This run uses the ASAP7 PDK with modified .lib files. The gates' delay, capacitance and power values were changed, so the results differ from those of the original ASAP7. The other PDK files (.lef, .gds, wire RC) are unchanged.

--- src/rtl/dma_controller_channel_arbiter.sv ---
// Priority arbiter for DMA channels: highest priority wins, ties rotate round-robin
// from the last granted channel; a grant lasts until done or the channel is disabled.
module dma_controller_channel_arbiter #(
    parameter int CHANNELS_AMOUNT = 4,
    parameter int CH_IDX_W        = $clog2(CHANNELS_AMOUNT)
) (
    input  logic                           clk,
    input  logic                           rst,
    input  logic [CHANNELS_AMOUNT-1:0]     channel_en,
    input  logic [2*CHANNELS_AMOUNT-1:0]   channel_priority,
    input  logic [CHANNELS_AMOUNT-1:0]     req,
    input  logic                           done,
    output logic [CHANNELS_AMOUNT-1:0]     grant,
    output logic                           grant_valid,
    output logic [CH_IDX_W-1:0]            grant_idx,
    output logic                           abort
);

    typedef enum logic [1:0] {
        ST_IDLE    = 2'd0,
        ST_GRANT   = 2'd1,
        ST_RELEASE = 2'd2
    } state_t;

    state_t                       state_reg, state_next;
    logic [CHANNELS_AMOUNT-1:0]   grant_reg, grant_next;
    logic [CH_IDX_W-1:0]          grant_idx_reg, grant_idx_next;
    logic [CH_IDX_W-1:0]          last_idx_reg, last_idx_next;
    logic                         abort_reg, abort_next;

    logic [CHANNELS_AMOUNT-1:0]   eligible;
    logic [CHANNELS_AMOUNT-1:0]   top_prio;
    logic [1:0]                   prio [CHANNELS_AMOUNT];
    logic [1:0]                   max_prio;
    logic [CH_IDX_W:0]            pos;
    logic [CH_IDX_W-1:0]          winner_idx;
    logic                         winner_found;

    genvar gi;
    generate
        for (gi = 0; gi < CHANNELS_AMOUNT; gi++) begin : g_chan
            assign eligible[gi] = req[gi] & channel_en[gi];
            assign prio[gi]     = channel_priority[2*gi+1 : 2*gi];
            assign top_prio[gi] = eligible[gi] && (prio[gi] == max_prio);
        end
    endgenerate

    always_comb begin
        max_prio = 2'd0;
        for (int i = 0; i < CHANNELS_AMOUNT; i++) begin
            if (eligible[i] && (prio[i] > max_prio)) begin
                max_prio = prio[i];
            end
        end
    end

    // Scan tied channels starting just after the last granted one, wrapping around.
    always_comb begin
        pos          = '0;
        winner_idx   = '0;
        winner_found = 1'b0;
        for (int k = 0; k < CHANNELS_AMOUNT; k++) begin
            pos = {1'b0, last_idx_reg} + (CH_IDX_W+1)'(k + 1);
            if (pos >= (CH_IDX_W+1)'(CHANNELS_AMOUNT)) begin
                pos = pos - (CH_IDX_W+1)'(CHANNELS_AMOUNT);
            end
            if (!winner_found && top_prio[pos[CH_IDX_W-1:0]]) begin
                winner_found = 1'b1;
                winner_idx   = pos[CH_IDX_W-1:0];
            end
        end
    end

    always_ff @(posedge clk) begin
        if (rst) begin
            state_reg     <= ST_IDLE;
            grant_reg     <= '0;
            grant_idx_reg <= '0;
            last_idx_reg  <= CH_IDX_W'(CHANNELS_AMOUNT - 1);
            abort_reg     <= 1'b0;
        end else begin
            state_reg     <= state_next;
            grant_reg     <= grant_next;
            grant_idx_reg <= grant_idx_next;
            last_idx_reg  <= last_idx_next;
            abort_reg     <= abort_next;
        end
    end

    always_comb begin
        state_next     = state_reg;
        grant_next     = grant_reg;
        grant_idx_next = grant_idx_reg;
        last_idx_next  = last_idx_reg;
        abort_next     = 1'b0;
        case (state_reg)
            ST_IDLE: begin
                if (winner_found) begin
                    state_next             = ST_GRANT;
                    grant_next             = '0;
                    grant_next[winner_idx] = 1'b1;
                    grant_idx_next         = winner_idx;
                end
            end
            ST_GRANT: begin
                // done takes precedence over a simultaneous disable, so no abort then.
                if (done || !channel_en[grant_idx_reg]) begin
                    state_next     = ST_RELEASE;
                    grant_next     = '0;
                    grant_idx_next = '0;
                    last_idx_next  = grant_idx_reg;
                    abort_next     = !done;
                end
            end
            ST_RELEASE: begin
                state_next     = ST_IDLE;
                grant_next     = '0;
                grant_idx_next = '0;
            end
            default: begin
                state_next     = ST_IDLE;
                grant_next     = '0;
                grant_idx_next = '0;
            end
        endcase
    end

    assign grant       = grant_reg;
    assign grant_valid = |grant_reg;
    assign grant_idx   = grant_idx_reg;
    assign abort       = abort_reg;

endmodule

--- config.mk ---
export PLATFORM = asap7
export DESIGN_NAME = dma_controller_channel_arbiter
export DESIGN_NICKNAME = d
export VERILOG_FILES = /design/src/rtl/dma_controller_channel_arbiter.sv
export SDC_FILE = /design/constraint.sdc
export NUM_CORES = 1
export LEC_CHECK = 0
export BC_NLDM_LIB_FILES = /design/modified/asap7sc7p5t_AO_RVT_FF_nldm_211120.lib /design/modified/asap7sc7p5t_INVBUF_RVT_FF_nldm_220122.lib /design/modified/asap7sc7p5t_OA_RVT_FF_nldm_211120.lib /design/modified/asap7sc7p5t_SIMPLE_RVT_FF_nldm_211120.lib /design/modified/asap7sc7p5t_SEQ_RVT_FF_nldm_220123.lib
export CELL_PAD_IN_SITES_DETAIL_PLACEMENT = 0
export CELL_PAD_IN_SITES_GLOBAL_PLACEMENT = 1
export CORE_UTILIZATION = 47
export CORNER = BC
export CTS_BUF_LIST = BUFx4_ASAP7_75t_R BUFx8_ASAP7_75t_R BUFx16f_ASAP7_75t_R
export DETAILED_ROUTE_END_ITERATION = 16
export DONT_BUFFER_PORTS = 1
export GPL_ROUTABILITY_DRIVEN = 0
export HOLD_SLACK_MARGIN = 5.0
export PLACE_DENSITY_LB_ADDON = 0.1
export SLEW_MARGIN = 5
export SYNTH_ARGS = -nofsm -noshare
export SYNTH_HDL_FRONTEND = slang
export SYNTH_SLANG_ARGS = --single-unit
--- constraint.sdc ---
# times in ps, capacitances in fF
create_clock -name clk -period 220 [get_ports clk]
set_clock_uncertainty 10 [all_clocks]
set_input_delay 22 -clock clk [delete_from_list [all_inputs] [get_ports clk]]
set_output_delay 22 -clock clk [all_outputs]
set_load 2 [all_outputs]
--- asap7_excerpts/config.mk ---
# Excerpt of asap7/config.mk
# A value set with ?= is a default, which the design's own settings replace.
export DONT_USE_CELLS          = *x1p*_ASAP7* *xp*_ASAP7*
export DONT_USE_CELLS          += SDF* ICG*
export IO_PLACER_H             ?= M4
export IO_PLACER_V             ?= M5
export PLACE_DENSITY ?= 0.60
export MIN_ROUTING_LAYER       ?= M2
export MIN_CLK_ROUTING_LAYER   ?= M4
export MAX_ROUTING_LAYER       ?= M7
--- asap7_excerpts/tech.lef ---
# Excerpt of asap7/lef/asap7_tech_1x_201209.lef
LAYER M2
  TYPE ROUTING ;
  DIRECTION HORIZONTAL ;
  WIDTH 0.018 ;
  PITCH 0.045 0.036 ;
END M2
LAYER M3
  TYPE ROUTING ;
  DIRECTION VERTICAL ;
  PITCH 0.036 ;
  WIDTH 0.018 ;
END M3
LAYER M4
  TYPE ROUTING ;
  DIRECTION HORIZONTAL ;
  PITCH 0.048 ;
  WIDTH 0.024 ;
END M4
LAYER M5
  TYPE ROUTING ;
  DIRECTION VERTICAL ;
  PITCH 0.048 ;
  WIDTH 0.024 ;
END M5
LAYER M6
  TYPE ROUTING ;
  DIRECTION HORIZONTAL ;
  PITCH 0.064 ;
  WIDTH 0.032 ;
END M6
LAYER M7
  TYPE ROUTING ;
  DIRECTION VERTICAL ;
  PITCH 0.064 ;
  WIDTH 0.032 ;
  TYPE ROUTING ;
  DIRECTION VERTICAL ;
END M7
# Excerpt of asap7/lef/asap7sc7p5t_28_R_1x_220121a.lef
SITE asap7sc7p5t
  CLASS CORE ;
  SIZE 0.054 BY 0.270 ;
END asap7sc7p5t
--- asap7_excerpts/setRC.tcl ---
# Excerpt of asap7/setRC.tcl
# kohm/um and fF/um, for estimates until the routed wires are extracted.
set_layer_rc -layer M2 -resistance 4.62311E-02 -capacitance 1.84542E-01
set_layer_rc -layer M3 -resistance 3.63251E-02 -capacitance 1.53955E-01
set_layer_rc -layer M4 -resistance 2.03083E-02 -capacitance 1.89434E-01
set_layer_rc -layer M5 -resistance 1.93005E-02 -capacitance 1.71593E-01
set_layer_rc -layer M6 -resistance 1.18619E-02 -capacitance 1.76146E-01
set_layer_rc -layer M7 -resistance 1.25311E-02 -capacitance 1.47030E-01
set_wire_rc -signal -resistance 3.23151E-02 -capacitance 1.73323E-01
set_wire_rc -clock -resistance 5.13971E-02 -capacitance 1.44549E-01
--- asap7_excerpts/modified/cells.lib ---
/* modified .lib: these are not the original PDK's values */
/* An excerpt, not the whole library; the values are the modified ones that the flow read. It holds,
   for a selection of cell families, the type with the most instances after synthesis of run 1. It
   also covers part of the worst setup path after layout of run 1. Some of that path's arcs have
   their delay table, with only the index points near the path's slews and loads. Of an arc's
   conditions, only those that set its delay on the path are kept. Further tables are examples, with
   their first few index points only. Units and nominal conditions, the same in each file, are given
   once. Other cells, attributes and tables are omitted. */
/* /design/modified/asap7sc7p5t_AO_RVT_FF_nldm_211120.lib (modified) */
library (asap7sc7p5t_AO_RVT_FF_nldm_211120) {
  delay_model : table_lookup;
  capacitive_load_unit (1,ff);
  leakage_power_unit : "1pW";
  time_unit : "1ps";
  voltage_unit : "1V";
  nom_voltage : 0.77;
  lu_table_template (delay_template_7x7_x1) {
    variable_1 : input_net_transition;
    variable_2 : total_output_net_capacitance;
  }
  cell (AO21x1_ASAP7_75t_R) {
    area : 0.08748;
    leakage_power () {
      value : 70.533;
    }
    pin (Y) {
      direction : output;
      function : "(A1 * A2) + (B)";
    }
    pin (A1) {
      direction : input;
      capacitance : 0.502206;
    }
    pin (A2) {
      direction : input;
      capacitance : 0.51368;
    }
    pin (B) {
      direction : input;
      capacitance : 0.513915;
    }
  }
  cell (AO33x2_ASAP7_75t_R) {
    area : 0.1458;
    pin (Y) {
      direction : output;
      function : "(A1 * A2 * A3) + (B1 * B2 * B3)";
      timing () {
        related_pin : "A1";
        timing_sense : positive_unate;
        timing_type : combinational;
        when : "(A2 * A3 * B1 * B2 * !B3)";
        cell_rise (delay_template_7x7_x1) {
          index_1 ("5, 10");
          index_2 ("5.76, 11.52");
          values ( \
            "17.8527, 22.991", \
            "18.6055, 23.7429" \
          );
        }
      }
    }
    pin (A1) {
      direction : input;
      capacitance : 0.44214;
    }
    pin (A2) {
      direction : input;
      capacitance : 0.389991;
    }
    pin (A3) {
      direction : input;
      capacitance : 0.417058;
    }
    pin (B1) {
      direction : input;
      capacitance : 0.469282;
    }
    pin (B2) {
      direction : input;
      capacitance : 0.422085;
    }
    pin (B3) {
      direction : input;
      capacitance : 0.439404;
    }
  }
}
/* /design/modified/asap7sc7p5t_INVBUF_RVT_FF_nldm_220122.lib (modified) */
library (asap7sc7p5t_INVBUF_RVT_FF_nldm_211120) {
  lu_table_template (delay_template_7x7_x1) {
    variable_1 : input_net_transition;
    variable_2 : total_output_net_capacitance;
  }
  power_lut_template (power_template_7x7_x1) {
    variable_1 : input_transition_time;
    variable_2 : total_output_net_capacitance;
  }
  cell (BUFx2_ASAP7_75t_R) {
    area : 0.0729;
    leakage_power () {
      value : 86.1088;
    }
    pin (Y) {
      direction : output;
      function : "A";
      timing () {
        related_pin : "A";
        timing_sense : positive_unate;
        timing_type : combinational;
        cell_rise (delay_template_7x7_x1) {
          index_1 ("5, 10");
          index_2 ("1.44, 2.88");
          values ( \
            "12.9613, 15.2973", \
            "14.5188, 16.8487" \
          );
        }
      }
    }
    pin (A) {
      direction : input;
      capacitance : 0.398159;
    }
  }
  cell (INVx1_ASAP7_75t_R) {
    area : 0.04374;
    leakage_power () {
      value : 40.7702;
    }
    pin (Y) {
      direction : output;
      function : "!A";
      timing () {
        related_pin : "A";
        timing_sense : negative_unate;
        timing_type : combinational;
        cell_rise (delay_template_7x7_x1) {
          index_1 ("5, 10");
          index_2 ("0.72, 1.44, 2.88");
          values ( \
            "4.11845, 5.68443, 8.75088", \
            "5.29046, 7.01793, 10.0706" \
          );
        }
      }
      internal_power () {
        related_pin : "A";
        rise_power (power_template_7x7_x1) {
          index_1 ("5, 10, 20");
          index_2 ("0.72, 1.44, 2.88");
          values ( \
            "0.126452, 0.130234, 0.133337", \
            "0.121752, 0.124028, 0.126332", \
            "0.123394, 0.124283, 0.125025" \
          );
        }
      }
    }
    pin (A) {
      direction : input;
      capacitance : 0.540136;
    }
  }
}
/* /design/modified/asap7sc7p5t_OA_RVT_FF_nldm_211120.lib (modified) */
library (asap7sc7p5t_OA_RVT_FF_nldm_211120) {
  lu_table_template (delay_template_7x7_x1) {
    variable_1 : input_net_transition;
    variable_2 : total_output_net_capacitance;
  }
  cell (OA21x2_ASAP7_75t_R) {
    area : 0.10206;
    leakage_power () {
      value : 171.67;
    }
    pin (Y) {
      direction : output;
      function : "(A1 * B) + (A2 * B)";
      timing () {
        related_pin : "A1";
        timing_sense : positive_unate;
        timing_type : combinational;
        cell_rise (delay_template_7x7_x1) {
          index_1 ("5, 10");
          index_2 ("1.44, 2.88");
          values ( \
            "9.31026, 10.8166", \
            "10.1802, 11.687" \
          );
        }
      }
    }
    pin (A1) {
      direction : input;
      capacitance : 0.568888;
    }
    pin (A2) {
      direction : input;
      capacitance : 0.596611;
    }
    pin (B) {
      direction : input;
      capacitance : 0.585415;
    }
  }
}
/* /design/modified/asap7sc7p5t_SIMPLE_RVT_FF_nldm_211120.lib (modified) */
library (asap7sc7p5t_SIMPLE_RVT_FF_nldm_250407) {
  lu_table_template (delay_template_7x7) {
    variable_1 : input_net_transition;
    variable_2 : total_output_net_capacitance;
  }
  power_lut_template (power_template_7x7) {
    variable_1 : input_transition_time;
    variable_2 : total_output_net_capacitance;
  }
  cell (AND3x1_ASAP7_75t_R) {
    area : 0.08748;
    cell_leakage_power : 86.4063;
    leakage_power () {
      value : 86.4063;
    }
    pin (Y) {
      direction : output;
      function : "(A * B * C)";
    }
    pin (A) {
      direction : input;
      capacitance : 0.542257;
    }
    pin (B) {
      direction : input;
      capacitance : 0.508331;
    }
    pin (C) {
      direction : input;
      capacitance : 0.535696;
    }
  }
  cell (AND5x1_ASAP7_75t_R) {
    area : 0.11664;
    pin (Y) {
      direction : output;
      function : "(A * B * C * D * E)";
      timing () {
        related_pin : "E";
        timing_sense : positive_unate;
        timing_type : combinational;
        cell_rise (delay_template_7x7) {
          index_1 ("5, 10, 20");
          index_2 ("5.76, 11.52");
          values ( \
            "29.8479, 40.8279", \
            "30.2891, 41.2681", \
            "30.9874, 41.9659" \
          );
        }
      }
    }
    pin (A) {
      direction : input;
      capacitance : 0.469598;
    }
    pin (B) {
      direction : input;
      capacitance : 0.432462;
    }
    pin (C) {
      direction : input;
      capacitance : 0.43129;
    }
    pin (D) {
      direction : input;
      capacitance : 0.431022;
    }
    pin (E) {
      direction : input;
      capacitance : 0.465136;
    }
  }
  cell (NAND2x1_ASAP7_75t_R) {
    area : 0.08748;
    cell_leakage_power : 61.3392;
    leakage_power () {
      value : 61.3392;
    }
    pin (Y) {
      direction : output;
      function : "(!A) + (!B)";
      timing () {
        related_pin : "A";
        timing_sense : negative_unate;
        timing_type : combinational;
        cell_rise (delay_template_7x7) {
          index_1 ("5, 10, 20, 40");
          index_2 ("2.88, 5.76, 11.52");
          values ( \
            "13.5128, 21.0821, 36.1164", \
            "15.1735, 22.7708, 37.8231", \
            "18.5764, 26.1874, 41.2807", \
            "24.6309, 33.1551, 48.2486" \
          );
        }
      }
    }
    pin (A) {
      direction : input;
      capacitance : 1.10056;
    }
    pin (B) {
      direction : input;
      capacitance : 1.10216;
    }
  }
  cell (NOR2x1_ASAP7_75t_R) {
    area : 0.08748;
    cell_leakage_power : 47.7078;
    leakage_power () {
      value : 47.7078;
    }
    pin (Y) {
      direction : output;
      function : "(!A * !B)";
      timing () {
        related_pin : "B";
        timing_sense : negative_unate;
        timing_type : combinational;
        cell_fall (delay_template_7x7) {
          index_1 ("10, 20, 40");
          index_2 ("0.72, 1.44, 2.88");
          values ( \
            "4.96562, 6.35062, 8.80544", \
            "6.1672, 7.99855, 10.9272", \
            "7.78134, 10.1618, 14.0052" \
          );
        }
      }
    }
    pin (A) {
      direction : input;
      capacitance : 0.762608;
    }
    pin (B) {
      direction : input;
      capacitance : 0.772933;
    }
  }
  cell (OR3x1_ASAP7_75t_R) {
    area : 0.08748;
    cell_leakage_power : 61.8857;
    leakage_power () {
      value : 61.8857;
    }
    pin (Y) {
      direction : output;
      function : "(A) + (B) + (C)";
      internal_power () {
        related_pin : "C";
        rise_power (power_template_7x7) {
          index_1 ("5, 10, 20");
          index_2 ("0.72, 1.44");
          values ( \
            "0.209496, 0.216351", \
            "0.20428, 0.209732", \
            "0.199388, 0.204263" \
          );
        }
      }
    }
    pin (A) {
      direction : input;
      capacitance : 0.601399;
    }
    pin (B) {
      direction : input;
      capacitance : 0.564132;
    }
    pin (C) {
      direction : input;
      capacitance : 0.594567;
    }
  }
  cell (OR4x1_ASAP7_75t_R) {
    area : 0.10206;
    pin (Y) {
      direction : output;
      function : "(A) + (B) + (C) + (D)";
      timing () {
        related_pin : "D";
        timing_sense : positive_unate;
        timing_type : combinational;
        cell_fall (delay_template_7x7) {
          index_1 ("10, 20, 40");
          index_2 ("0.72, 1.44");
          values ( \
            "17.3398, 19.2377", \
            "18.3339, 20.237", \
            "19.9024, 21.8459" \
          );
        }
      }
    }
    pin (A) {
      direction : input;
      capacitance : 0.604376;
    }
    pin (B) {
      direction : input;
      capacitance : 0.564553;
    }
    pin (C) {
      direction : input;
      capacitance : 0.563347;
    }
    pin (D) {
      direction : input;
      capacitance : 0.580008;
    }
  }
  cell (XNOR2x1_ASAP7_75t_R) {
    area : 0.17496;
    cell_leakage_power : 184.333;
    leakage_power () {
      value : 184.333;
    }
    pin (Y) {
      direction : output;
      function : "(A * B) + (!A * !B)";
      timing () {
        related_pin : "B";
        timing_sense : positive_unate;
        timing_type : combinational;
        when : "A";
        cell_rise (delay_template_7x7) {
          index_1 ("20, 40");
          index_2 ("0.72, 1.44, 2.88");
          values ( \
            "14.9332, 16.2152, 18.396", \
            "17.1773, 18.4839, 20.7103" \
          );
        }
      }
    }
    pin (A) {
      direction : input;
      capacitance : 1.41222;
    }
    pin (B) {
      direction : input;
      capacitance : 1.42736;
    }
  }
}
/* /design/modified/asap7sc7p5t_SEQ_RVT_FF_nldm_220123.lib (modified) */
library (asap7sc7p5t_SEQ_RVT_FF_nldm_220123) {
  lu_table_template (delay_template_7x7) {
    variable_1 : input_net_transition;
    variable_2 : total_output_net_capacitance;
  }
  power_lut_template (passive_power_template_7x1) {
    variable_1 : input_transition_time;
  }
  cell (DFFHQNx1_ASAP7_75t_R) {
    area : 0.2916;
    leakage_power () {
      value : 206.456;
    }
    pin (QN) {
      direction : output;
      function : "IQN";
      timing () {
        related_pin : "CLK";
        timing_sense : non_unate;
        timing_type : rising_edge;
        cell_rise (delay_template_7x7) {
          index_1 ("5, 10, 20");
          index_2 ("0.72, 1.44, 2.88");
          values ( \
            "33.0798, 36.3445, 41.6822", \
            "34.6212, 37.8469, 43.1908", \
            "37.1339, 40.4005, 45.7373" \
          );
        }
      }
    }
    pin (CLK) {
      direction : input;
      capacitance : 0.443708;
      internal_power () {
        when : "(!D * !QN)";
        fall_power (passive_power_template_7x1) {
          index_1 ("5, 10");
          values ( \
            "0.686142, 0.680603" \
          );
        }
      }
    }
    pin (D) {
      direction : input;
      capacitance : 0.528147;
    }
    ff (IQN,IQNN) {
      clocked_on : "CLK";
      next_state : "!D";
    }
  }
}
Results with the modified .lib:
Word level (Yosys, flattened, before mapping)
Index checks and enable logic that the tools add are counted.

storage, ports and cells
  register bits = 11
  input port bits = 19
  output and inout port bits = 8
  word-level logic and storage cells = 101

cells by class
  add/subtract/negate cells = 8
  order comparisons = 15
  equality and inequality tests = 7
  mux-type cells = 37
  bitwise logic cells = 6
  reductions and logical operators = 23

operators with widths
  cell                                                 number
  two-way mux 2 bit                                    16
  < comparator 2 x 3 -> 1 bit, second input constant   6
  >= comparator 3 bit, second input constant           4
  logical AND 1 bit                                    12
  binary-select mux 1 bit (select 2 bit)               5
  two-way mux 1 bit                                    10
  == test 2 bit                                        4
  two-way mux 4 bit                                    2
  one-hot mux 2 bit (2 select lines)                   2
  one-hot mux 4 bit (2 select lines)                   1
  subtractor 2 x 1 -> 2 bit, second input constant     4
  adder 2 x 2 -> 3 bit, second input constant          2
  greater-than comparator 2 bit                        3
  logical NOT 1 bit                                    5
  bitwise AND 1 bit                                    4
  inequality test 2 bit, second input constant         2
  AND reduction 2 bit                                  2
  OR reduction 4 bit                                   1
  adder 2 x 1 -> 3 bit, second input constant          1
  adder 2 x 3 -> 3 bit, second input constant          1
  OR reduction 3 bit                                   1
  demux 1 bit (select 2 bit)                           1
  == test 2 x 1 -> 1 bit, second input constant        1
  >= comparator 2 x 1 -> 1 bit, second input constant  1
  4 further kinds                                      5

Depth between registers and ports, before layout
Gate-level depths: netlist of run 1.

  word-level depth = 32
  gate-level depth with buffers = 12

Least setup slack after synthesis of run 1
OpenSTA, ideal clock, no wires.

  kind = input -> register
  start point = input port channel_en[0]
  end point = register grant_reg[0], in the netlist grant[0]
  arrival time = 177.8 ps
  path slack = 17.8 ps
  stages = 12
  cells stage by stage = BUFx6f AO33x2 BUFx6f OR3x1 AO221x1 OR3x1 AND5x1 OR4x2 OA21x2 NOR2x1 AO32x1 BUFx6f

between the ends
  word-level cells in the longest chain between the ends = 32
  elaborated cells on any way between the ends = 56
  classes of those cells = 5 x order compare; 6 x eq/ne; 26 x mux; 1 x bitwise; 18 x reduce/logical

ends and longest elaborated chain
  element                                                                                            RTL line  RTL
  from (decl)                                                                                        9         input logic [CHANNELS_AMOUNT-1:0] channel_en,
  bitwise AND 1 bit                                                                                  42        assign eligible[gi] = req[gi] & channel_en[gi];
  logical AND 1 bit                                                                                  51        if (eligible[i] && (prio[i] > max_prio)) begin
  two-way mux 2 bit                                                                                  51
  greater-than comparator 2 bit                                                                      51
  logical AND 1 bit                                                                                  51
  two-way mux 2 bit                                                                                  51
  greater-than comparator 2 bit                                                                      51
  logical AND 1 bit                                                                                  51
  [... 16 more ...]                                                                                  --
  logical AND 1 bit                                                                                  67        if (!winner_found && top_prio[pos[CH_IDX_W-1:0]]) begin
  two-way mux 2 bit                                                                                  67
  < comparator 2 x 3 -> 1 bit (not written as such) or >= comparator 2 x 1 -> 1 bit (tied branches)  101       grant_next[winner_idx] = 1'b1;
  logical AND 1 bit (not written as such)                                                            101
  two-way mux 1 bit (not written as such)                                                            101
  demux 1 bit (select 2 bit)                                                                         101
  two-way mux 4 bit                                                                                  98        if (winner_found) begin
  one-hot mux 4 bit (2 select lines)                                                                 96        case (state_reg)
  to (signal assigned)                                                                               83        grant_reg <= grant_next;
  to (decl)                                                                                          26        logic [CHANNELS_AMOUNT-1:0] grant_reg, grant_next;

Several ways; a longest one is shown, not always the timed one. The select of a mux whose other input is x is not followed.
A chain may end at the register's enable or synchronous reset.

Final worst setup path of run 1
  start point = input port channel_en[0]
  end point = register grant_reg[3], in the netlist grant[3]

Same word-level chain as after synthesis.

Use of the excerpt's cells after synthesis of run 1
instances and area
  cell type                      number  total area (sq um)
  INVx1                          21      0.919
  OR3x1                          13      1.137
  DFFHQNx1                       11      3.208
  AND3x1                         9       0.787
  NAND2x1                        8       0.700
  NOR2x1                         8       0.700
  BUFx2                          7       0.510
  OA21x2                         6       0.612
  AO21x1                         6       0.525
  XNOR2x1                        2       0.350
  AND5x1                         2       0.233
  AO33x2                         1       0.146
  OR4x1                          1       0.102
  types not in the excerpt (17)  45      6.051
  all cells                      140     15.980

Worst setup path after layout of run 1, arc by arc
Extracted parasitics: loads include the wires, and delays are computed at the effective capacitance, not at the whole load.

launch
  kind = input -> register
  arrival at the input port = 22.0 ps

arcs
  cell type  pins     edge in and out  input wire delay (ps)  slew at the input (ps)  fanout  output load (fF)  cell delay (ps)
  AO33x2     A1 -> Y  rise -> rise     0.9                    2.9                     7       6.56              18.0
  NOR2x2     A -> Y   rise -> fall     0.4                    16.2                    4       4.00              9.2
  NAND2x1    A -> Y   fall -> rise     0.6                    11.7                    2       3.27              16.6
  XNOR2x1    B -> Y   rise -> rise     0.3                    24.9                    1       0.78              15.6
  AND5x1     E -> Y   rise -> rise     0.1                    11.8                    4       2.95              24.9
  NOR2x1     B -> Y   rise -> fall     0.4                    17.4                    2       1.61              7.9
  BUFx2      A -> Y   fall -> fall     0.1                    9.0                     1       0.81              13.9
  OR3x1      A -> Y   fall -> fall     0.1                    5.5                     4       3.42              17.2
  OR4x1      D -> Y   fall -> fall     0.3                    14.8                    1       1.21              19.0
  AOI21x1    A2 -> Y  fall -> rise     0.2                    8.3                     1       0.60              4.7
  BUFx2      A -> Y   rise -> rise     0.1                    6.2                     1       0.56              11.9

at the end point
  arrival time = 184.2 ps
  data required time = 238.8 ps
  path slack = 54.6 ps

Results with the modified .lib:
==> flow_summary.json, run 1 <==
{
  "drt_first_pass_iters": 2,
  "ant_nets": 0,
  "drive_above_1_share_pct": 28.6,
  "hold_violations": 0,
  "cts_setup_buffers": 0,
  "setup.worst_path.start": "channel_en[0]",
  "start_util_pct": 48.8,
  "hold_class": "in -> reg",
  "fmax_mhz": 6050,
  "path_class": "in -> reg",
  "final_cells": 189,
  "initialDrtViolationCount": 33,
  "core_sq_um": 32.8,
  "cts_tree": "done",
  "r2r-start": "grant_idx[0]$_SDFFE_PP0P_",
  "wl_um": 309,
  "synth_cells": 140,
  "grt_pass1_vias": 1139,
  "arrival_ps": 184,
  "vias": 1238,
  "p_leak_uw": 0.0118,
  "grt_pass1_wl_um": 490,
  "worst_pin_slew_ps": 41.9,
  "clk_latency_ps": 35,
  "antennaDiodeCount": 0,
  "syn_area_per_cell_sq_um": 0.114,
  "cts_num_sinks": 11,
  "ys_ff_latch": 11,
  "routedWlPerCell_um": 1.63,
  "areaGrowthSynthToFinish_pct": 9.76,
  "reg2reg_slack_ps": 58,
  "path_clk_slew_ps": 11,
  "dp_cells": 171,
  "power_density_nw_per_um2": 13200,
  "synth_fp_nets": 159,
  "cp-endpoint": "grant[3]$_SDFFE_PP0P_",
  "place_hpwl_um": 250,
  "synth-main-ff-cell": "DFFHQNx1",
  "vias_per_cell": 6.55,
  "yosysSeqAreaShare_pct": 20.1,
  "ys_types": 30,
  "clk_path_buf_depth": 2,
  "status": "completed",
  "top_usage_layer": "M2",
  "cts_root_buf": "BUFx4",
  "grtUsageTotal_pct": 6.35,
  "vdd_ir_drop_max_mv": 5.08,
  "yosysWarnings": 1,
  "end_kind": "register",
  "ioPinCount": 27,
  "portBuffers": 0,
  "whs_ps": 6.41,
  "setup_tns_ps": 0,
  "crit_fanout": 7,
  "syn_area_sq_um": 16.0,
  "drc": 0,
  "async_reset_ff_share_pct": 0,
  "grt_use_m4_pct": 3.75,
  "largest_register_ffs": 4,
  "m3_usage_pct": 11.2,
  "fp.dieW_um": 7.83,
  "start_kind": "primary input",
  "period_share_pct": 75.2,
  "drv_slew": 0,
  "max-cap-violations": 0,
  "die_area_sq_um": 61.3,
  "rows": 21,
  "crit_required_ps": 239,
  "rsz0062_at_grt": "false",
  "slew_headroom_pct": 86.9,
  "hold_depth": 6,
  "fin_nets": 167,
  "setup_viol": 0,
  "grt_max_degree": 9,
  "fin_crit_ps": 165,
  "die_y_um": 7.83,
  "grt_remaining_overflow": 0,
  "cts_buffers": 3,
  "use_m2_pct": 14.8,
  "h-tree-depth": 1,
  "reg2reg_depth": 8,
  "r2r_end": "grant[3]$_SDFFE_PP0P_"
}
[worst max-delay path, cell delays in order]
cell and delay (ps):
AO33x2 18, NOR2x2 9, NAND2x1 17, XNOR2x1 16, AND5x1 25, NOR2x1 8
BUFx2 14, OR3x1 17, OR4x1 19, AOI21x1 5, BUFx2 12
[final cells by class]
cell class                 instances  area, sq um
fill                             193         15.2
multi-input combinational         97         10.8
sequential                        11         3.21
tap                               42         1.22
timing repair buffer              14         1.02
inverter                          21        0.919
clock buffer                       4        0.408
[layout by cell type (no fill, tap or decap), drive strengths merged]
master / netlist / layout
INV: 21 / 21
BUF: 11 / 18
OR3: 13 / 13
DFFHQN: 11 / 11
AND3: 9 / 9
NOR2: 9 / 9
NAND2: 8 / 8
OA21: 6 / 6
NAND3: 6 / 6
AO21: 6 / 6
OA211: 5 / 5
OR2: 5 / 5
AOI21: 5 / 5
AND2: 3 / 3
OAI21: 3 / 3
NOR3: 3 / 3
AOI221: 2 / 2
AO221: 2 / 2
XNOR2: 2 / 2
AND5: 2 / 2
OR4: 2 / 2
AND4: 1 / 1
AO33: 1 / 1
AO31: 1 / 1
AOI211: 1 / 1
OA31: 1 / 1
AO32: 1 / 1
[logic make-up after synthesis]
logic type,synth area share [%]
flip-flops,20.1
AND/OR/NAND/NOR,38.6
XOR/XNOR,2.19
buffers and inverters,12.6
AO/OA/AOI/OAI,26.6
[worst min-delay path by stage]
stage          slack [ps]                         to                 from
3_3_place_gp            6  state_reg[0]$_SDFFE_PP0P_                  rst
4_1_cts                 6      grant[1]$_SDFFE_PP0P_  channel_priority[7]
3_5_place_dp            6  state_reg[0]$_SDFFE_PP0P_                  rst
5_1_grt                 7      grant[1]$_SDFFE_PP0P_  channel_priority[7]
2_1_floorplan          11           abort$_SDFF_PP0_                 done
6_report                6      grant[1]$_SDFFE_PP0P_  channel_priority[7]
[metrics by stage]
step	power [uW]	worst slack (ps)	cell area, sq um	util (%)
after detailed placement	168	37.5	16.1	49.2
final	231	54.6	17.5	53.5
after global routing	238	50.0	17.5	53.5
after floorplan	170	17.8	16.0	-
after CTS	231	57.3	17.5	53.5
after global placement	168	37.3	16.1	49.2
[metal layers]
layer  part of all wire, %  wire [um]
M2                      43        132
M3                      40        125
M4                      13         41
M5                     3.2         10
M6                       0          0
M7                       0          0
[report_power, final]
group          switching (uW)  internal (uW)
logic                    45.6           36.1
registers                8.78           82.7
clock network            22.5           35.3
total                    76.8            154
[synth_stat cells, types with 2 or more instances]
library cell / number / area share [%]
NOR2x1: 8 / 4.4
BUFx2: 7 / 3.2
OR2x2: 5 / 2.7
DFFHQNx1: 11 / 20
INVx1: 21 / 5.7
AOI21x1: 5 / 3.6
OA21x2: 6 / 3.8
AO221x1: 2 / 1.8
NAND2x1: 8 / 4.4
AOI221x1: 2 / 2.6
NOR3x1: 3 / 3.0
BUFx6f: 4 / 3.6
OAI21x1: 3 / 2.2
AO21x1: 6 / 3.3
AND2x2: 3 / 1.6
NAND3x1: 6 / 6.0
AND3x1: 9 / 4.9
AND5x1: 2 / 1.5
XNOR2x1: 2 / 2.2
OA211x2: 5 / 3.6
OR3x1: 13 / 7.1
[what timing repair did]
action                                 4_1_cts  5_1_grt
resized for setup                            0        0
hold buffers                                14        0
endpoints found under the hold margin       11        0
Note: power is estimated with default switching activity, not from simulation.
==> run 2: changes to the inputs <==
--- a/config.mk
+++ b/config.mk
@@ -8,7 +8,7 @@
 export BC_NLDM_LIB_FILES = /design/modified/asap7sc7p5t_AO_RVT_FF_nldm_211120.lib /design/modified/asap7sc7p5t_INVBUF_RVT_FF_nldm_220122.lib /design/modified/asap7sc7p5t_OA_RVT_FF_nldm_211120.lib /design/modified/asap7sc7p5t_SIMPLE_RVT_FF_nldm_211120.lib /design/modified/asap7sc7p5t_SEQ_RVT_FF_nldm_220123.lib
 export CELL_PAD_IN_SITES_DETAIL_PLACEMENT = 0
 export CELL_PAD_IN_SITES_GLOBAL_PLACEMENT = 1
-export CORE_UTILIZATION = 47
+export CORE_UTILIZATION = 43
 export CORNER = BC
 export CTS_BUF_LIST = BUFx4_ASAP7_75t_R BUFx8_ASAP7_75t_R BUFx16f_ASAP7_75t_R
 export DETAILED_ROUTE_END_ITERATION = 16
==> constraint.sdc (replaced) <==
# times in ps, capacitances in fF
create_clock -name clk -period 140 [get_ports clk]
set_clock_uncertainty 10 [all_clocks]
set_input_delay 14 -clock clk [delete_from_list [all_inputs] [get_ports clk]]
set_output_delay 14 -clock clk [all_outputs]
set_load 2 [all_outputs]
Results with the modified .lib:
==> run 2 against run 1 <==
The flow now finishes with violations (hold timing, setup timing). Largest cell class unchanged. Sequential power grew 54%. Count of clock-buffer cells in the layout is 1 lower. Global-route usage decreased by 0.35 points. Flip-flop and latch count stayed put. Cell area up 7.0%. First-iteration DRC count is 48% lower. Clock power increased by 44%.
==> flow_summary.json, run 2 (synthesized netlist as in run 1, its figures left out) <==
{
  "status": "finished with violations",
  "violations": "hold timing, setup timing",
  "routedWlPerCell_um": 1.55,
  "p_leak_uw": 0.0133,
  "cts_root_buf": "BUFx4",
  "cts_buffers": 3,
  "power_density_nw_per_um2": 19600,
  "ioPinCount": 27,
  "wl_um": 305,
  "areaGrowthSynthToFinish_pct": 17.4,
  "grt_pass1_wl_um": 519,
  "die_area_sq_um": 65.5,
  "setup_tns_ps": -17.6,
  "hold_class": "in -> reg",
  "initialDrtViolationCount": 17,
  "grt_remaining_overflow": 0,
  "cts_tree": "done",
  "end_kind": "register",
  "p_sw_share_pct": 33.7,
  "ant_nets": 0,
  "clk_path_buf_depth": 2,
  "cell_internal_pwr_uw": 244,
  "vdd_ir_drop_max_mv": 4.10,
  "hold_violations": 11,
  "drc": 0,
  "largest_register_ffs": 4,
  "core_sq_um": 35.9,
  "power_switching_uw": 124,
  "clk_latency_ps": 35,
  "mostFrequentLayoutCells": "21 x INVx1, 15 x BUFx3, 12 x OR3x1",
  "whs_ps": -39.9,
  "grtUsageTotal_pct": 6.00,
  "worst_slack_ps": -6.98,
  "path_clk_slew_ps": 12,
  "arrival_ps": 167,
  "start_util_pct": 44.5,
  "ctsHoldBuffers": 3,
  "drive_above_1_share_pct": 34.6,
  "antennaDiodeCount": 0,
  "dpl_cell_area_sq_um": 18.2,
  "worst_pin_slew_ps": 36.6,
  "drt_first_pass_iters": 2,
  "crit_required_ps": 160,
  "slew_headroom_pct": 88.6,
  "fin_crit_ps": 147,
  "die_y_um": 8.10,
  "path_class": "reg -> reg",
  "power.total_uw": 369,
  "fill_cells": 188,
  "fp.dieW_um": 8.10,
  "start_kind": "register",
  "vias_per_cell": 6.23,
  "grt_max_degree": 11,
  "combPwrFrac_pct": 39.3,
  "h-tree-depth": 1,
  "clockPowerShare_pct": 22.5,
  "cts_num_sinks": 11,
  "max-cap-violations": 0,
  "period_share_pct": 105,
  "layout_commonest_cell": "INVx1",
  "stdcell_area_sq_um": 18.8,
  "place_hpwl_um": 262,
  "setup_viol": 6,
  "rsz0062_at_grt": "true",
  "fin_nets": 173,
  "pwr-share-seq_pct": 38.1,
  "portBuffers": 0,
  "rows": 22,
  "crit_fanout": 6,
  "fmax_mhz": 6800,
  "drv_slew": 0,
  "grt_pass1_vias": 1209,
  "vias": 1228
}
==> run 2: power groups by stage <==
stage          Combinational (uW)  Clock, uW  Sequential, uW
5_1_grt                       152       87.7             141
3_5_place_dp                  143          0             143
3_3_place_gp                  144          0             143
2_1_floorplan                 134          0             140
4_1_cts                       145       84.0             140
6_report                      145       83.0             141
==> run 2: stage by stage <==
stage	util (%)	setup WS [ps]	instances	hold WS, ps
floorplan	-	-49.2	140	3.28
global route	52.2	-10.5	197	-41.1
global placement	50.5	-27.0	190	-2.09
detailed placement	50.5	-28.4	190	-1.97
CTS	52.2	-5.91	197	-40.3
finish	52.2	-6.98	197	-39.9
==> run 2: final cells by class <==
cell class                      count  area [sq um]  area share, %
Clock buffer                        3         0.306           1.63
Tap cell                           44          1.28           6.84
Timing Repair Buffer               20          1.82           9.71
Sequential cell                    11          3.22           17.2
Multi-Input combinational cell     97          11.1           59.4
Clock inverter                      1        0.0729          0.388
Inverter                           21         0.919           4.90
==> run 2: metal layers <==
metal	track usage [%]	vias to the layer above	wire, um	share of wire (%)
M3	10.5	73	124	41
M7	0	-	0	0
M5	1.90	0	13	4.3
M4	3.43	15	40	13
M6	0	0	0	0
M2	13.8	632	126	41
M1	-	508	-	-
==> run 2: timing repair <==
item / CTS / global route
setup buffers: 0 / 0
endpoints found under the hold margin: 11 / 11
resized for setup: 0 / 1
pin swaps: 6 / 1
endpoints found under the setup margin: 7 / 9
==> run 2: worst paths after layout <==
| path | startpoint | to | slack [ps] | depth (start not counted) |
|---|---|---|---|---|
| max | grant_idx[0]$_SDFFE_PP0P_ | last_idx_reg[1]$_SDFFE_PP1P_ | -7 | 8 |
| min | rst | state_reg[0]$_SDFFE_PP0P_ | -40 | 1 |
| max reg2reg | grant_idx[0]$_SDFFE_PP0P_ | last_idx_reg[1]$_SDFFE_PP1P_ | -7 | 8 |
| min reg2reg | grant[1]$_SDFFE_PP0P_ | grant[1]$_SDFFE_PP0P_ | 29 | 2 |
==> run 2: worst max-delay path, cell delays in order, from the launching register on <==
cell and delay (ps):
DFFHQNx2 49, NAND2x1 11, OA211x2 12, OR3x1 8
INVx1 4, OR3x2 19, NAND2x1 11, OA21x2 9
OR2x2 8
==> run 3: changes to the inputs <==
==> constraint.sdc (replaced) <==
# times in ps, capacitances in fF
create_clock -name clk -period 120 [get_ports clk]
set_clock_uncertainty 10 [all_clocks]
set_input_delay 12 -clock clk [delete_from_list [all_inputs] [get_ports clk]]
set_output_delay 12 -clock clk [all_outputs]
set_load 2 [all_outputs]
Results with the modified .lib:
==> run 3 against run 2 <==
The flow still finishes with violations (hold timing, setup timing). Wire length up 3.3%. Global-route usage up 0.061 points. First-iteration DRC count rose to 2.7 times the previous value. Sequential power up 16%. Cell area up 4.4%. Non-clock buffer count up 8. Count of clock-buffer cells in the layout up 1. Highest routed layer unchanged. Final cell count up 4.1%. Maximum frequency up 1.5%.
==> flow_summary.json, run 3 (synthesized netlist as in run 1, its figures left out) <==
{
  "final_util_pct": 54.5,
  "drc": 0,
  "crit_path_frequent_cell": "NAND2x1",
  "grt_pass1_vias": 1176,
  "ioPinCount": 27,
  "worst_path_max_delay_cell": "DFFHQNx2",
  "layout_commonest_cell": "BUFx3",
  "portBuffers": 0,
  "antennaDiodeCount": 0,
  "fin_nets": 181,
  "end_kind": "register",
  "rows": 22,
  "p_leak_uw": 0.0144,
  "hold_violations": 11,
  "grt_max_degree": 11,
  "grtUsageTotal_pct": 6.06,
  "path_class": "reg -> reg",
  "die_area_sq_um": 65.5,
  "crit_fanout": 6,
  "clk_latency_ps": 35,
  "path_clk_slew_ps": 11,
  "worst_pin_slew_ps": 33.5,
  "crit_family": "simple AND/OR/NAND/NOR gates",
  "wl_um": 315,
  "reg2reg_depth": 8,
  "reg2reg_slack_ps": -25,
  "grt_remaining_overflow": 0,
  "power.total_uw": 456,
  "status": "finished with violations",
  "clk_path_buf_depth": 2,
  "die_y_um": 8.10,
  "vias_per_cell": 6.09,
  "whs_ps": -41.0,
  "mostFrequentLayoutCells": "22 x BUFx3, 19 x INVx1, 12 x OR3x1",
  "period_share_pct": 121,
  "fmax_mhz": 6900,
  "violations": "hold timing, setup timing",
  "ant_nets": 0,
  "arrival_ps": 164,
  "fin_crit_ps": 145,
  "start_kind": "register",
  "slew_headroom_pct": 89.5,
  "cts_buffers": 3,
  "place_ws_ps": -46.0,
  "ctsHoldBuffers": 3,
  "drive_above_1_share_pct": 39.1,
  "rsz0062_at_grt": "true",
  "place_hpwl_um": 267,
  "vdd_ir_drop_max_mv": 4.53,
  "crit_buf_inv": 1,
  "r2r_end": "last_idx_reg[1]$_SDFFE_PP1P_",
  "setup_viol": 13,
  "drv_slew": 0,
  "hp-start": "rst",
  "worst_slack_ps": -24.8,
  "cpPeakStageDelay_ps": 48,
  "cts_root_buf": "BUFx4",
  "areaGrowthSynthToFinish_pct": 22.5,
  "grt_pass1_wl_um": 521,
  "hold_depth": 1,
  "r2r-start": "grant_idx[0]$_SDFFE_PP0P_",
  "cts_num_sinks": 11,
  "cts_tree": "done",
  "start_util_pct": 44.5,
  "crit_chain": "NAND2x1 -> OA211x2 -> OR3x1 -> INVx1 -> OR3x2 -> NAND2x1 -> OA21x2 -> OR2x2",
  "hold_class": "in -> reg",
  "crit_required_ps": 140,
  "routedWlPerCell_um": 1.54,
  "fp.dieW_um": 8.10,
  "largest_register_ffs": 4,
  "drt_first_pass_iters": 2,
  "initialDrtViolationCount": 46,
  "vias": 1249,
  "h-tree-depth": 1,
  "min_to": "state_reg[0]$_SDFFE_PP0P_",
  "max-cap-violations": 0,
  "core_sq_um": 35.9,
  "fill_cells": 205,
  "power_density_nw_per_um2": 23300
}
## run 3: cell types whose count changed in the layout (fill, tap and decap cells not counted)
cell | previous run | this run
BUFx4 | 3 | 4
INVx1 | 21 | 19
BUFx3 | 15 | 22
BUFx6f | 2 | 3
INVx3 | 1 | 0
INVx2 | 0 | 2
## run 3: per-layer routing
layer | share of wire (%) | global-route usage (%) | wire length (um) | up-vias
M7 | 0 | 0 | 0 | -
M1 | - | - | - | 524
M3 | 40 | 10.0 | 125 | 68
M6 | 0 | 0 | 0 | 0
M2 | 44 | 15.0 | 140 | 646
M4 | 12 | 3.68 | 38 | 11
M5 | 3.2 | 1.25 | 10 | 0
## run 3: area by class of cell
| class | count | area (sq um) | area share (%) |
|---|---|---|---|
| clock buffer | 4 | 0.408 | 2.08 |
| sequential | 11 | 3.22 | 16.5 |
| inverter | 21 | 0.948 | 4.84 |
| tap | 44 | 1.28 | 6.55 |
| multi-input combinational | 97 | 11.1 | 56.9 |
| timing repair buffer | 28 | 2.58 | 13.2 |
## run 3: where the power goes
group	switching [uW]	internal (uW)	leakage (uW)	total (uW)
Clock	41.1	64.8	0.000301	106
Sequential	10.3	152	0.00243	163
Combinational	93.5	94.2	0.0116	188
Total	145	311	0.0144	456
## run 3: how the worst max path moves through the flow
stage / start / endpoint / slack, ps / depth (start not counted)
after floorplan: req[0] / grant[0]$_SDFFE_PP0P_ / -67 / 12
after CTS: grant_idx[0]$_SDFFE_PP0P_ / last_idx_reg[1]$_SDFFE_PP1P_ / -25 / 8
after global placement: channel_priority[7] / grant_idx[0]$_SDFFE_PP0P_ / -45 / 9
after detailed placement: channel_priority[1] / grant[1]$_SDFFE_PP0P_ / -46 / 9
after global routing: grant_idx[0]$_SDFFE_PP0P_ / last_idx_reg[1]$_SDFFE_PP1P_ / -30 / 8
final: grant_idx[0]$_SDFFE_PP0P_ / last_idx_reg[1]$_SDFFE_PP1P_ / -25 / 8
## run 3: stage by stage
| stage | instances | TNS, ps | cell area [sq um] | hold WS, ps |
|---|---|---|---|---|
| 6_report | 205 | -224 | 19.6 | -41.0 |
| 5_1_grt | 205 | -289 | 19.6 | -42.8 |
| 4_1_cts | 204 | -239 | 19.5 | -41.6 |
| 3_5_place_dp | 194 | -391 | 18.4 | -3.94 |
| 3_3_place_gp | 194 | -387 | 18.4 | -4.07 |
| 2_1_floorplan | 140 | -456 | 16.7 | 1.81 |
## run 3: timing repair
| action | CTS | global route |
|---|---|---|
| hold endpoints to repair | 11 | 11 |
| gates resized for setup | 4 | 2 |
| endpoints found under the setup margin | 14 | 14 |
| setup buffers | 3 | 2 |
| pin swaps | 5 | 4 |
